### config.mk
export PLATFORM = ihp-sg13g2
export DESIGN_NAME = br_reslv_queue_flat
export DESIGN_NICKNAME = d
export VERILOG_FILES = /design/src/rtl/br_reslv_queue_if.sv /design/src/rtl/br_reslv_queue.sv /design/src/flat_wrapper.sv
export SDC_FILE = /design/constraint.sdc
export NUM_CORES = 1
export LEC_CHECK = 0
export BUFFER_PORTS_ARGS = -buffer_cell sg13g2_buf_2
export CAP_MARGIN = 20
export CORE_MARGIN = 20
export CORE_UTILIZATION = 30
export CTS_CLUSTER_DIAMETER = 200
export DETAILED_ROUTE_END_ITERATION = 16
export GPL_ROUTABILITY_DRIVEN = 0
export GPL_TIMING_DRIVEN = 0
export PLACE_DENSITY_LB_ADDON = 0.12
export SLEW_MARGIN = 10
export SYNTH_ARGS = -nofsm -noshare
export SYNTH_HDL_FRONTEND = slang
export SYNTH_SLANG_ARGS = --single-unit
### constraint.sdc
create_clock -name clk -period 1.92 [get_ports clk]
set_input_delay 0.096 -clock clk [delete_from_list [all_inputs] [get_ports clk]]
set_output_delay 0.096 -clock clk [all_outputs]
set_load 0.01 [all_outputs]
### src/rtl/br_reslv_queue_if.sv
// br_reslv_queue_if: dispatch/execute/retire bundle between the pipeline and the branch resolution queue.
interface br_reslv_queue_if #(
  parameter int ENTRIES    = 8,
  parameter int BHR_W      = 4,
  parameter int BR_STATE_W = 2
);
  localparam int IW = $clog2(ENTRIES);
  logic                  alloc_i;
  logic                  pred_i;
  logic [BHR_W-1:0]      bhr_i;
  logic [IW-1:0]         alloc_tag_o;
  logic                  full_o;
  logic                  ex_valid_i;
  logic [IW-1:0]         ex_tag_i;
  logic                  ex_taken_i;
  logic [BR_STATE_W-1:0] reslv_o;
  logic                  taken_o;
  logic [BHR_W-1:0]      recrv_bhr_o;
  logic                  flush_o;
  modport master (
    output alloc_i, pred_i, bhr_i, ex_valid_i, ex_tag_i, ex_taken_i,
    input  alloc_tag_o, full_o, reslv_o, taken_o, recrv_bhr_o, flush_o
  );
  modport slave (
    input  alloc_i, pred_i, bhr_i, ex_valid_i, ex_tag_i, ex_taken_i,
    output alloc_tag_o, full_o, reslv_o, taken_o, recrv_bhr_o, flush_o
  );
endinterface

### src/rtl/br_reslv_queue.sv
// br_reslv_queue: in-order branch retirement queue with out-of-order resolution and mispredict flush.
module br_reslv_queue #(
  parameter int ENTRIES    = 8,
  parameter int BHR_W      = 4,
  parameter int BR_STATE_W = 2
) (
  input logic             clk,
  input logic             rst,
  br_reslv_queue_if.slave q
);
  localparam int IW = $clog2(ENTRIES);
  localparam logic [BR_STATE_W-1:0] BR_NONE       = BR_STATE_W'(0);
  localparam logic [BR_STATE_W-1:0] BR_PR_CORRECT = BR_STATE_W'(1);
  localparam logic [BR_STATE_W-1:0] BR_PR_WRONG   = BR_STATE_W'(2);
  logic [IW:0]             head_q, head_d, tail_q, tail_d;
  logic [ENTRIES-1:0]      valid_q, valid_d, resolved_q, resolved_d, pred_q, pred_d, taken_q, taken_d;
  logic [BHR_W-1:0]        bhr_q [ENTRIES];
  logic [BHR_W-1:0]        bhr_d [ENTRIES];
  logic [BR_STATE_W-1:0]   reslv_q, reslv_d;
  logic                    taken_out_q, taken_out_d, flush_q, flush_d;
  logic [BHR_W-1:0]        rbhr_q, rbhr_d;
  logic [IW-1:0]           head_idx, tail_idx;
  logic                    full, retire, mispred, do_alloc, do_res;
  assign head_idx      = head_q[IW-1:0];
  assign tail_idx      = tail_q[IW-1:0];
  assign full          = (head_q[IW] != tail_q[IW]) && (head_idx == tail_idx);
  assign retire        = valid_q[head_idx] && resolved_q[head_idx];
  assign mispred       = retire && (taken_q[head_idx] != pred_q[head_idx]);
  assign do_alloc      = q.alloc_i && !full && !mispred;
  assign do_res        = q.ex_valid_i && valid_q[q.ex_tag_i] && !resolved_q[q.ex_tag_i] && !mispred;
  assign q.alloc_tag_o = tail_idx;
  assign q.full_o      = full;
  assign q.reslv_o     = reslv_q;
  assign q.taken_o     = taken_out_q;
  assign q.recrv_bhr_o = rbhr_q;
  assign q.flush_o     = flush_q;
  always_comb begin
    head_d      = head_q;
    tail_d      = tail_q;
    valid_d     = valid_q;
    resolved_d  = resolved_q;
    pred_d      = pred_q;
    taken_d     = taken_q;
    bhr_d       = bhr_q;
    reslv_d     = retire ? (mispred ? BR_PR_WRONG : BR_PR_CORRECT) : BR_NONE;
    flush_d     = mispred;
    taken_out_d = retire ? taken_q[head_idx] : taken_out_q;
    rbhr_d      = retire ? bhr_q[head_idx] : rbhr_q;
    if (do_res) begin
      resolved_d[q.ex_tag_i] = 1'b1;
      taken_d[q.ex_tag_i]    = q.ex_taken_i;
    end
    if (retire) begin
      valid_d[head_idx] = 1'b0;
      head_d            = head_q + 1'b1;
    end
    if (do_alloc) begin
      valid_d[tail_idx]    = 1'b1;
      resolved_d[tail_idx] = 1'b0;
      pred_d[tail_idx]     = q.pred_i;
      bhr_d[tail_idx]      = q.bhr_i;
      tail_d               = tail_q + 1'b1;
    end
    // a wrong-path retire empties the queue right behind the retiring entry
    if (mispred) begin
      valid_d = '0;
      tail_d  = head_q + 1'b1;
    end
  end
  always_ff @(posedge clk) begin
    if (rst) begin
      head_q      <= '0;
      tail_q      <= '0;
      valid_q     <= '0;
      resolved_q  <= '0;
      pred_q      <= '0;
      taken_q     <= '0;
      bhr_q       <= '{default: '0};
      reslv_q     <= BR_NONE;
      taken_out_q <= 1'b0;
      rbhr_q      <= '0;
      flush_q     <= 1'b0;
    end else begin
      head_q      <= head_d;
      tail_q      <= tail_d;
      valid_q     <= valid_d;
      resolved_q  <= resolved_d;
      pred_q      <= pred_d;
      taken_q     <= taken_d;
      bhr_q       <= bhr_d;
      reslv_q     <= reslv_d;
      taken_out_q <= taken_out_d;
      rbhr_q      <= rbhr_d;
      flush_q     <= flush_d;
    end
  end
endmodule
### src/flat_wrapper.sv
// flat-port wrapper written by rule: the top's interface ports become plain ports
module br_reslv_queue_flat 
#(
  parameter int ENTRIES    = 8,
  parameter int BHR_W      = 4,
  parameter int BR_STATE_W = 2
)
  (clk, rst, q_alloc_i, q_pred_i, q_bhr_i, q_ex_valid_i, q_ex_tag_i, q_ex_taken_i, q_alloc_tag_o, q_full_o, q_reslv_o, q_taken_o, q_recrv_bhr_o, q_flush_o);
  br_reslv_queue_if #(.ENTRIES(ENTRIES), .BHR_W(BHR_W), .BR_STATE_W(BR_STATE_W)) q_i ();
  input logic clk;
  input logic rst;
  input wire logic [$bits(q_i.alloc_i)-1:0] q_alloc_i;
  input wire logic [$bits(q_i.pred_i)-1:0] q_pred_i;
  input wire logic [$bits(q_i.bhr_i)-1:0] q_bhr_i;
  input wire logic [$bits(q_i.ex_valid_i)-1:0] q_ex_valid_i;
  input wire logic [$bits(q_i.ex_tag_i)-1:0] q_ex_tag_i;
  input wire logic [$bits(q_i.ex_taken_i)-1:0] q_ex_taken_i;
  output wire logic [$bits(q_i.alloc_tag_o)-1:0] q_alloc_tag_o;
  output wire logic [$bits(q_i.full_o)-1:0] q_full_o;
  output wire logic [$bits(q_i.reslv_o)-1:0] q_reslv_o;
  output wire logic [$bits(q_i.taken_o)-1:0] q_taken_o;
  output wire logic [$bits(q_i.recrv_bhr_o)-1:0] q_recrv_bhr_o;
  output wire logic [$bits(q_i.flush_o)-1:0] q_flush_o;
  assign q_i.alloc_i = q_alloc_i;
  assign q_i.pred_i = q_pred_i;
  assign q_i.bhr_i = q_bhr_i;
  assign q_i.ex_valid_i = q_ex_valid_i;
  assign q_i.ex_tag_i = q_ex_tag_i;
  assign q_i.ex_taken_i = q_ex_taken_i;
  assign q_alloc_tag_o = q_i.alloc_tag_o;
  assign q_full_o = q_i.full_o;
  assign q_reslv_o = q_i.reslv_o;
  assign q_taken_o = q_i.taken_o;
  assign q_recrv_bhr_o = q_i.recrv_bhr_o;
  assign q_flush_o = q_i.flush_o;
  br_reslv_queue #(.ENTRIES(ENTRIES), .BHR_W(BHR_W), .BR_STATE_W(BR_STATE_W)) u_core (.clk(clk), .rst(rst), .q(q_i));
endmodule
==> results.sh, run 1 <==
export IMPL_status="finished with violations"
export IMPL_violations="max-fanout violations"
export IMPL_max_freq_ghz=0.551
export IMPL_tap_cells=0
export IMPL_drc=0
export IMPL_timing_rr_end="u_core.bhr_q[17]"
export IMPL_vias_per_cell=5.99
export IMPL_skew_ps=15.6
export IMPL_min_to="u_core.tail_q[0]"
export IMPL_swShare_pct=16.0
export IMPL_start_util_pct=30.8
export IMPL_track_usage_pct=6.48
export IMPL_die_area_mm2=0.0425
export IMPL_ys_ff_latch=80
export IMPL_min_path_cells=5
export IMPL_drt_wl_total_um=19700
export IMPL_drive_above_1_share_pct=12.9
export IMPL_clkPwrFrac_pct=42.0
export IMPL_syn2layout_area_growth_pct=22.5
export IMPL_synth_top_area_share_pct=47.3
export IMPL_maxCapViolations=0
export IMPL_worst_hold_path_type="in -> reg"
export IMPL_grt_max_degree=17
export IMPL_power_density_mw_per_mm2=424
export IMPL_syn_area_per_cell_um2=18.1
export IMPL_p_comb_share_pct=4.6
export IMPL_clock_sinks=80
export IMPL_timing_final_hold_violations=0
export IMPL_wire_per_inst_um=32.6
export IMPL_numCtsBuffers=17
export IMPL_clk_latency_ps=310
export IMPL_worstSetupPathDepth=11
export IMPL_fill_cells=1729
export IMPL_post_route_min_period_ps=1820
export IMPL_die_h_um=206
export IMPL_ys_seq_area_share_pct=47.3
export IMPL_cp_start_kind="flop"
export IMPL_numPortBuffers=20
export IMPL_ant_nets=0
export IMPL_htreeDepth=4
export IMPL_grt_pass1_wl_um=28700
export IMPL_tightest_slew_ps=399
export IMPL_cp_max_fo=8
export IMPL_power_mw=4.31
export IMPL_register_area_mm2=0.00392
export IMPL_slew_headroom_pct=84.1
export IMPL_peakVddDrop_v=0.00782
export IMPL_cts_tree="done"
export IMPL_antenna_found_initial=0
export IMPL_regToRegSetupSlack_ps=100
export IMPL_cts_root_buf="buf_8"
export IMPL_hpwl_um=14500
export IMPL_die_w_um=206
export IMPL_max_stage_delay_ps=200
export IMPL_rr_startpoint="u_core.head_q[1]"
export IMPL_num_vias=3626
export IMPL_fin_cells=605
export IMPL_cp_data_arrival_time_ps=1990
export IMPL_overflow=0
export IMPL_min_period_over_period_pct=94.6
export IMPL_hold_start="q_alloc_i"
export IMPL_synthCells=457
export IMPL_ys_warn_count=1
export IMPL_drt_pass1_iter_count=7
export IMPL_drv_fanout=1
export IMPL_clock_path_buffers=2
export IMPL_required_ps=2100
export IMPL_setup_viol=0
export IMPL_coreArea_mm2=0.0269
export IMPL_switchingPower_mw=0.689
export IMPL_finalInstanceArea_mm2=0.0102
export IMPL_worst_path_buf_inv=5
export IMPL_placed_area_mm2=0.00924
export IMPL_seq_power_share_pct=53.4
export IMPL_dp_cells=583
export IMPL_synthTopCellsByArea="dfrbpq_1 47%, mux2_1 13%, nor2b_1 6.3%"
export IMPL_tns_ps=0
export IMPL_crit_slowest_cell="dfrbpq_2"
export IMPL_crit_type="reg -> reg"
export IMPL_worstRegToRegCells=11
export IMPL_ioPinCount=25
export IMPL_num_antenna_cells=0
export IMPL_critical_path_cell_chain="buf_16, buf_4, mux2_1, mux4_1, a21oi_2, xor2_1, buf_4, buf_2, o21ai_1, buf_8, mux2_1"
export IMPL_clkTransAtPathRegs_ps=30
export IMPL_p_leak_nw=1100
export IMPL_final_nets=620
export IMPL_hold_buffers=0
export IMPL_cp_end_kind="flop"
export IMPL_path_delay_family="buffers and inverters"
export IMPL_drv_slew=0
export IMPL_synth_area_leader_cell="dfrbpq_1"
export IMPL_p_int_mw=3.62
export IMPL_multiInputGateArea_mm2=0.00378
export IMPL_drt_initial_drc_count=165
export IMPL_synthesis_area_mm2=0.00829
export IMPL_yosysUniqueCellTypes=33
export IMPL_grt_pass1_vias=3733
export IMPL_fp_row_count=43
==> stage by stage <==
step | utilization, % | hold WS (ps) | worst slack [ps]
3_5_place_dp | 34.3 | 305 | -409
2_1_floorplan | - | 263 | 513
5_1_grt | 37.7 | 100 | -1.31
4_1_cts | 37.5 | 107 | 2.21
6_report | 37.7 | 124 | 104
3_3_place_gp | 33.6 | 301 | 222
==> cells by family after synthesis <==
kind of cell           Yosys count  share of synthesized area, %
flip-flops                      80                          47.3
XOR/XNOR                        12                          2.10
multiplexers                    71                          18.4
buffers and inverters           67                          6.98
AO/OA/AOI/OAI                   69                          8.45
AND/OR/NAND/NOR                157                          16.7
other                            1                        0.0876
==> worst min-delay path: stages <==
cell and delay (ps):
buf_2 80, nand2b_1 70, a21oi_1 60, o21ai_1 40, o21ai_1 50
==> routing by layer <==
metal,vias up,routed length [µm],GRT usage (%)
Metal1,1863,-,-
Metal5,-,0,0
Metal2,1673,10000,15.3
Metal4,0,380,0.0317
Metal3,90,9290,11.0
==> final cells by class <==
type / count / area share [%]
Timing Repair Buffer: 52 / 4.56
Multi-Input combinational cell: 309 / 37.3
Sequential cell: 80 / 38.6
Buffer: 48 / 5.34
Clock buffer: 17 / 7.38
Inverter: 19 / 1.13
Tie cell: 80 / 5.72
==> registers in the layout, indices dropped and copies added (netlist names) <==
signal                flops
u_core.q.taken_o          1
u_core.pred_q             8
u_core.q.recrv_bhr_o      4
u_core.resolved_q         8
u_core.taken_q            8
u_core.q.reslv_o          2
u_core.valid_q            8
u_core.tail_q             4
u_core.q.flush_o          1
u_core.head_q             4
u_core.bhr_q             32
==> how the worst max path moves through the flow <==
| stage | startpoint | end | slack (ps) |
|---|---|---|---|
| after global placement | u_core.head_q[2] | u_core.bhr_q[12] | 220 |
| final | u_core.head_q[1] | u_core.bhr_q[17] | 100 |
| after floorplan | u_core.head_q[1] | u_core.bhr_q[4] | 510 |
| after CTS | u_core.head_q[1] | u_core.valid_q[4] | 2 |
| after global routing | u_core.head_q[1] | u_core.bhr_q[17] | -1 |
| after detailed placement | u_core.head_q[1] | u_core.bhr_q[12] | -410 |
==> power by group through the flow <==
stage,Sequential (mW),Combinational (mW),Clock (mW)
final,2.30,0.198,1.81
after global routing,2.30,0.218,1.91
after CTS,2.30,0.195,1.83
after detailed placement,2.32,0.189,0
after global placement,2.32,0.180,0
after floorplan,2.32,0.131,0
==> cells in the final DEF (no fill, tap or decap) <==
cell / synthesis / routed
a21oi_2: 2 / 2
nand3_1: 3 / 3
a221oi_1: 11 / 11
o21ai_1: 31 / 31
or3_1: 1 / 1
mux4_1: 12 / 12
dfrbpq_2: 0 / 1
buf_1: 27 / 46
nor4_1: 8 / 8
mux2_1: 59 / 59
xnor2_1: 7 / 7
nand2b_1: 8 / 8
a21oi_1: 23 / 23
and4_1: 1 / 1
a22oi_1: 2 / 2
xor2_1: 5 / 5
nand2_1: 28 / 28
nor2b_1: 58 / 58
nand3b_1: 1 / 1
dfrbpq_1: 80 / 79
nor3_1: 18 / 18
inv_4: 1 / 2
and2_1: 8 / 8
inv_1: 17 / 17
nor4_2: 1 / 1
buf_4: 3 / 8
buf_8: 2 / 8
nor2_1: 19 / 19
or2_1: 2 / 2
buf_2: 15 / 38
buf_16: 1 / 17
tiehi: 1 / 80
nand2_2: 1 / 1
==> cells in the mapped netlist (all sizes together) <==
cell / number
tiehi: 1
inv: 19
and4: 1
nand2b: 8
mux2: 59
dfrbpq: 80
a221oi: 11
nor2: 19
nor2b: 58
or2: 2
o21ai: 31
buf: 48
nor3: 18
or3: 1
a21oi: 25
xnor2: 7
mux4: 12
and2: 8
nand2: 29
xor2: 5
nand3: 3
nor4: 9
a22oi: 2
nand3b: 1
==> repair_timing <==
action,CTS,global route
pin swaps,4,3
endpoints found under the setup margin,78,65
cloned,0,0
setup buffers,2,3
resized for setup,20,8
Power figures use the tool's default switching activity.
==> inputs of run 2 (changes only) <==
--- a/config.mk
+++ b/config.mk
@@ -14,6 +14,7 @@
 export GPL_ROUTABILITY_DRIVEN = 0
 export GPL_TIMING_DRIVEN = 0
 export PLACE_DENSITY_LB_ADDON = 0.12
+export SETUP_SLACK_MARGIN = 0.5
 export SLEW_MARGIN = 10
 export SYNTH_ARGS = -nofsm -noshare
 export SYNTH_HDL_FRONTEND = slang
==> results.sh, run 2 (synthesis gave the netlist of run 1 again) <==
export IMPL_p_leak_nw=1070
export IMPL_drv_slew=0
export IMPL_final_nets=648
export IMPL_drc=0
export IMPL_numPortBuffers=20
export IMPL_tightest_slew_ps=315
export IMPL_clkPwrFrac_pct=41.7
export IMPL_worstRegToRegCells=11
export IMPL_min_path_cells=5
export IMPL_hpwl_um=14500
export IMPL_overflow=0
export IMPL_register_area_mm2=0.00392
export IMPL_skew_ps=14.1
export IMPL_fp_row_count=43
export IMPL_max_freq_ghz=0.598
export IMPL_cp_data_arrival_time_ps=1860
export IMPL_setup_ws_ps=247
export IMPL_final_util_pct=40.9
export IMPL_clk_latency_ps=310
export IMPL_die_area_mm2=0.0425
export IMPL_pre_cts_ws_ps=-409
export IMPL_post_route_min_period_ps=1670
export IMPL_peakVddDrop_v=0.00983
export IMPL_required_ps=2110
export IMPL_multiInputGateArea_mm2=0.00390
export IMPL_htreeDepth=4
export IMPL_cts_root_buf="buf_8"
export IMPL_slew_headroom_pct=87.5
export IMPL_coreArea_mm2=0.0269
export IMPL_metal3WireLength_um=9420
export IMPL_p_int_mw=3.64
export IMPL_hold_buffers=0
export IMPL_final_common_cell="tiehi"
export IMPL_die_w_um=206
export IMPL_grt_pass1_vias=3821
export IMPL_num_vias=3695
export IMPL_top_register="u_core.bhr_q"
export IMPL_dr_wl_metal4_um=502
export IMPL_power_density_mw_per_mm2=394
export IMPL_p_comb_share_pct=5.3
export IMPL_ant_nets=0
export IMPL_drv_fanout=1
export IMPL_min_period_over_period_pct=87.1
export IMPL_cp_start_kind="flop"
export IMPL_cts_tree="done"
export IMPL_track_usage_pct=6.61
export IMPL_status="finished with violations"
export IMPL_fill_cells=1657
export IMPL_power_mw=4.34
export IMPL_cp_max_fo=7
export IMPL_wire_per_inst_um=32.0
export IMPL_drt_initial_drc_count=169
export IMPL_timing_final_hold_violations=0
export IMPL_die_h_um=206
export IMPL_switchingPower_mw=0.698
export IMPL_rsz0062_at_grt="yes"
export IMPL_vias_per_cell=5.84
export IMPL_drt_pass1_iter_count=4
export IMPL_worst_hold_path_type="in -> reg"
export IMPL_numCtsBuffers=17
export IMPL_drive_above_1_share_pct=18.5
export IMPL_ioPinCount=25
export IMPL_clock_path_buffers=2
export IMPL_largest_reg_flops=32
export IMPL_drt_metal2_wl_um=10300
export IMPL_clock_sinks=80
export IMPL_mostFrequentLayoutCells="80 x tiehi, 79 x dfrbpq_1, 59 x mux2_1"
export IMPL_seq_power_share_pct=53.0
export IMPL_maxCapViolations=0
export IMPL_setup_viol=0
export IMPL_grt_pass1_wl_um=29400
export IMPL_start_util_pct=30.8
export IMPL_swShare_pct=16.1
export IMPL_syn2layout_area_growth_pct=32.8
export IMPL_cp_end_kind="flop"
export IMPL_num_antenna_cells=0
export IMPL_violations="max-fanout violations"
export IMPL_tap_cells=0
export IMPL_clkTransAtPathRegs_ps=30
export IMPL_drt_wl_total_um=20300
export IMPL_crit_type="reg -> reg"
export IMPL_grt_max_degree=17
export IMPL_antenna_found_initial=0
run 2: worst max-delay path, stage by stage, from the launching register on:
cell,delay [ps]
dfrbpq_2,200
buf_16,80
buf_16,70
mux2_1,160
mux4_1,210
a21oi_2,90
xor2_1,100
buf_1,90
buf_2,90
buf_8,80
o21ai_1,190
mux2_1,200
run 2: cell type report:
cell class | count | area share (%)
flip-flops and latches | 80 | 35.6
multi-input cells | 309 | 35.4
inverters | 19 | 1.10
clock buffers | 17 | 6.81
plain buffers | 48 | 6.28
repair buffers | 80 | 9.48
tie cells | 80 | 5.28
run 2: per-layer routing:
layer | vias up | track usage (%) | share of wire, %
Metal1 | 1925 | - | -
Metal4 | 0 | 0 | 2.5
Metal2 | 1687 | 15.8 | 51
Metal3 | 83 | 11.1 | 46
Metal5 | - | 0 | 0
run 2: path summary, 6_finish.rpt:
| kind | slack [ps] | start | endpoint |
|---|---|---|---|
| min | 120 | q_alloc_i | u_core.tail_q[0] |
| max reg2reg | 250 | u_core.head_q[1] | u_core.taken_q[7] |
| min reg2reg | 310 | u_core.q.recrv_bhr_o[2] | u_core.q.recrv_bhr_o[2] |
| max | 250 | u_core.head_q[1] | u_core.taken_q[7] |
run 2: power by group through the flow:
| stage | registers, mW | clock network, mW | logic [mW] |
|---|---|---|---|
| after floorplan | 2.32 | 0 | 0.131 |
| after global placement | 2.32 | 0 | 0.180 |
| after detailed placement | 2.32 | 0 | 0.189 |
| after CTS | 2.30 | 1.83 | 0.220 |
| after global routing | 2.30 | 1.91 | 0.250 |
| final | 2.30 | 1.81 | 0.229 |
run 2: repair_timing:
| action | CTS | global route |
|---|---|---|
| setup endpoints to repair | 81 | 79 |
| setup buffers | 24 | 9 |
| gates resized for setup | 91 | 19 |
| pin swaps | 16 | 9 |
run 2: per-stage QoR:
step                TNS (ps)  hold slack (ps)  area, µm²  cells
floorplan                  0              263       8860    536
CTS                        0              106      10800    624
global placement           0              301       9040    556
detailed placement    -23070              305       9240    583
global route               0              117      11000    633
finish                     0              123      11000    633
==> inputs of run 3 (changes only) <==
==> constraint.sdc (replaced) <==
create_clock -name clk -period 1.7 [get_ports clk]
set_input_delay 0.085 -clock clk [delete_from_list [all_inputs] [get_ports clk]]
set_output_delay 0.085 -clock clk [all_outputs]
set_load 0.01 [all_outputs]
==> results.sh, run 3 (synthesis gave the netlist of run 1 again) <==
export IMPL_status="finished with violations"
export IMPL_violations="max-fanout violations"
export IMPL_clkPwrFrac_pct=43.2
export IMPL_grt_pass1_vias=3950
export IMPL_skew_ps=14.0
export IMPL_clock_path_buffers=2
export IMPL_die_h_um=206
export IMPL_worst_hold_path_type="in -> reg"
export IMPL_num_vias=3778
export IMPL_final_common_cell="tiehi"
export IMPL_drt_wl_total_um=20300
export IMPL_num_antenna_cells=0
export IMPL_maxCapViolations=0
export IMPL_die_area_mm2=0.0425
export IMPL_top_register="u_core.bhr_q"
export IMPL_hpwl_um=14400
export IMPL_swShare_pct=16.2
export IMPL_slew_headroom_pct=86.6
export IMPL_numPortBuffers=20
export IMPL_final_nets=657
export IMPL_ioPinCount=25
export IMPL_p_int_mw=4.21
export IMPL_p_leak_nw=1040
export IMPL_fp_row_count=43
export IMPL_drc=0
export IMPL_seq_power_share_pct=51.7
export IMPL_switchingPower_mw=0.815
export IMPL_vias_per_cell=5.75
export IMPL_ant_nets=0
export IMPL_drv_slew=0
export IMPL_cp_max_fo=8
export IMPL_power_density_mw_per_mm2=433
export IMPL_final_util_pct=43.1
export IMPL_metal3WireLength_um=9120
export IMPL_grt_max_degree=17
export IMPL_antenna_found_initial=0
export IMPL_tap_cells=0
export IMPL_post_route_min_period_ps=1650
export IMPL_dr_wl_metal4_um=606
export IMPL_min_period_over_period_pct=97.3
export IMPL_peakVddDrop_v=0.00883
export IMPL_drt_metal2_wl_um=10500
export IMPL_drt_initial_drc_count=209
export IMPL_cts_tree="done"
export IMPL_hold_ws_ps=111
export IMPL_register_area_mm2=0.00392
export IMPL_cp_start_kind="flop"
export IMPL_clock_sinks=80
export IMPL_clkTransAtPathRegs_ps=30
export IMPL_setup_viol=0
export IMPL_required_ps=1890
export IMPL_setup_ws_ps=45.2
export IMPL_fill_cells=1617
export IMPL_start_util_pct=30.8
export IMPL_drv_fanout=1
export IMPL_largest_reg_flops=32
export IMPL_cp_end_kind="flop"
export IMPL_fin_cells=657
export IMPL_dp_cells=583
export IMPL_wire_per_inst_um=30.9
export IMPL_p_comb_share_pct=5.2
export IMPL_die_w_um=206
export IMPL_tightest_slew_ps=335
export IMPL_htreeDepth=4
export IMPL_max_freq_ghz=0.604
export IMPL_rsz0062_at_grt="yes"
export IMPL_drive_above_1_share_pct=21.6
export IMPL_drt_pass1_iter_count=4
export IMPL_crit_type="reg -> reg"
export IMPL_overflow=0
export IMPL_pre_cts_ws_ps=-604
export IMPL_numCtsBuffers=17
export IMPL_clk_latency_ps=300
export IMPL_syn2layout_area_growth_pct=40.1
export IMPL_timing_final_hold_violations=0
export IMPL_track_usage_pct=6.59
export IMPL_coreArea_mm2=0.0269
export IMPL_multiInputGateArea_mm2=0.00394
export IMPL_power_mw=5.03
export IMPL_cts_root_buf="buf_8"
export IMPL_mostFrequentLayoutCells="80 x tiehi, 79 x dfrbpq_1, 64 x buf_1"
export IMPL_grt_pass1_wl_um=29500
export IMPL_cp_data_arrival_time_ps=1840
run 3: final timing paths:
check                   startpoint                 to  slack, ps  depth (start not counted)
hold / removal           q_alloc_i   u_core.tail_q[0]        110                          5
setup reg to reg  u_core.head_q[0]  u_core.taken_q[0]         50                         12
setup / recovery  u_core.head_q[0]  u_core.taken_q[0]         50                         12
hold reg to reg   u_core.q.taken_o   u_core.q.taken_o        310                          2
run 3: final cells by class:
type,instances,share of cell area (%)
Buffer,48,6.81
Clock buffer,32,7.39
Inverter,19,1.05
Multi-Input combinational cell,309,34.0
Sequential cell,80,33.8
Tie cell,80,5.00
Timing Repair Buffer,89,12.0
run 3: metrics by stage:
stage,cell area [µm²],setup TNS [ps]
2_1_floorplan,8930,0
5_1_grt,11600,-77.9
6_report,11600,0
3_5_place_dp,9310,-38220
4_1_cts,11200,0
3_3_place_gp,9120,-11.2
run 3: timing repair:
| action | in CTS | in global routing |
|---|---|---|
| gates resized for setup | 104 | 38 |
| setup buffers | 32 | 10 |
| pin swaps | 21 | 18 |
| setup endpoints to repair | 81 | 81 |
| endpoints found under the hold margin | 0 | 0 |
| hold buffers | 0 | 0 |
run 3: power groups by stage:
stage / clock network [mW] / logic (mW) / registers, mW
floorplan: 0 / 0.148 / 2.61
global placement: 0 / 0.201 / 2.62
detailed placement: 0 / 0.212 / 2.62
CTS: 2.21 / 0.241 / 2.60
global route: 2.29 / 0.286 / 2.60
finish: 2.17 / 0.261 / 2.60
run 3: critical path: stages, from the launching register on:
cell	delay, ps
dfrbpq_1	180
buf_8	90
inv_4	40
buf_8	90
mux4_1	270
mux2_1	150
buf_8	90
buf_8	70
buf_16	70
buf_16	70
o21ai_1	120
buf_2	130
mux2_1	160
run 3: metal layers:
metal / up-vias / global-route usage (%) / share of wire (%)
Metal1: 1953 / - / -
Metal2: 1740 / 16.1 / 52
Metal3: 85 / 10.8 / 45
Metal4: 0 / 0.127 / 3.0
Metal5: - / 0 / 0
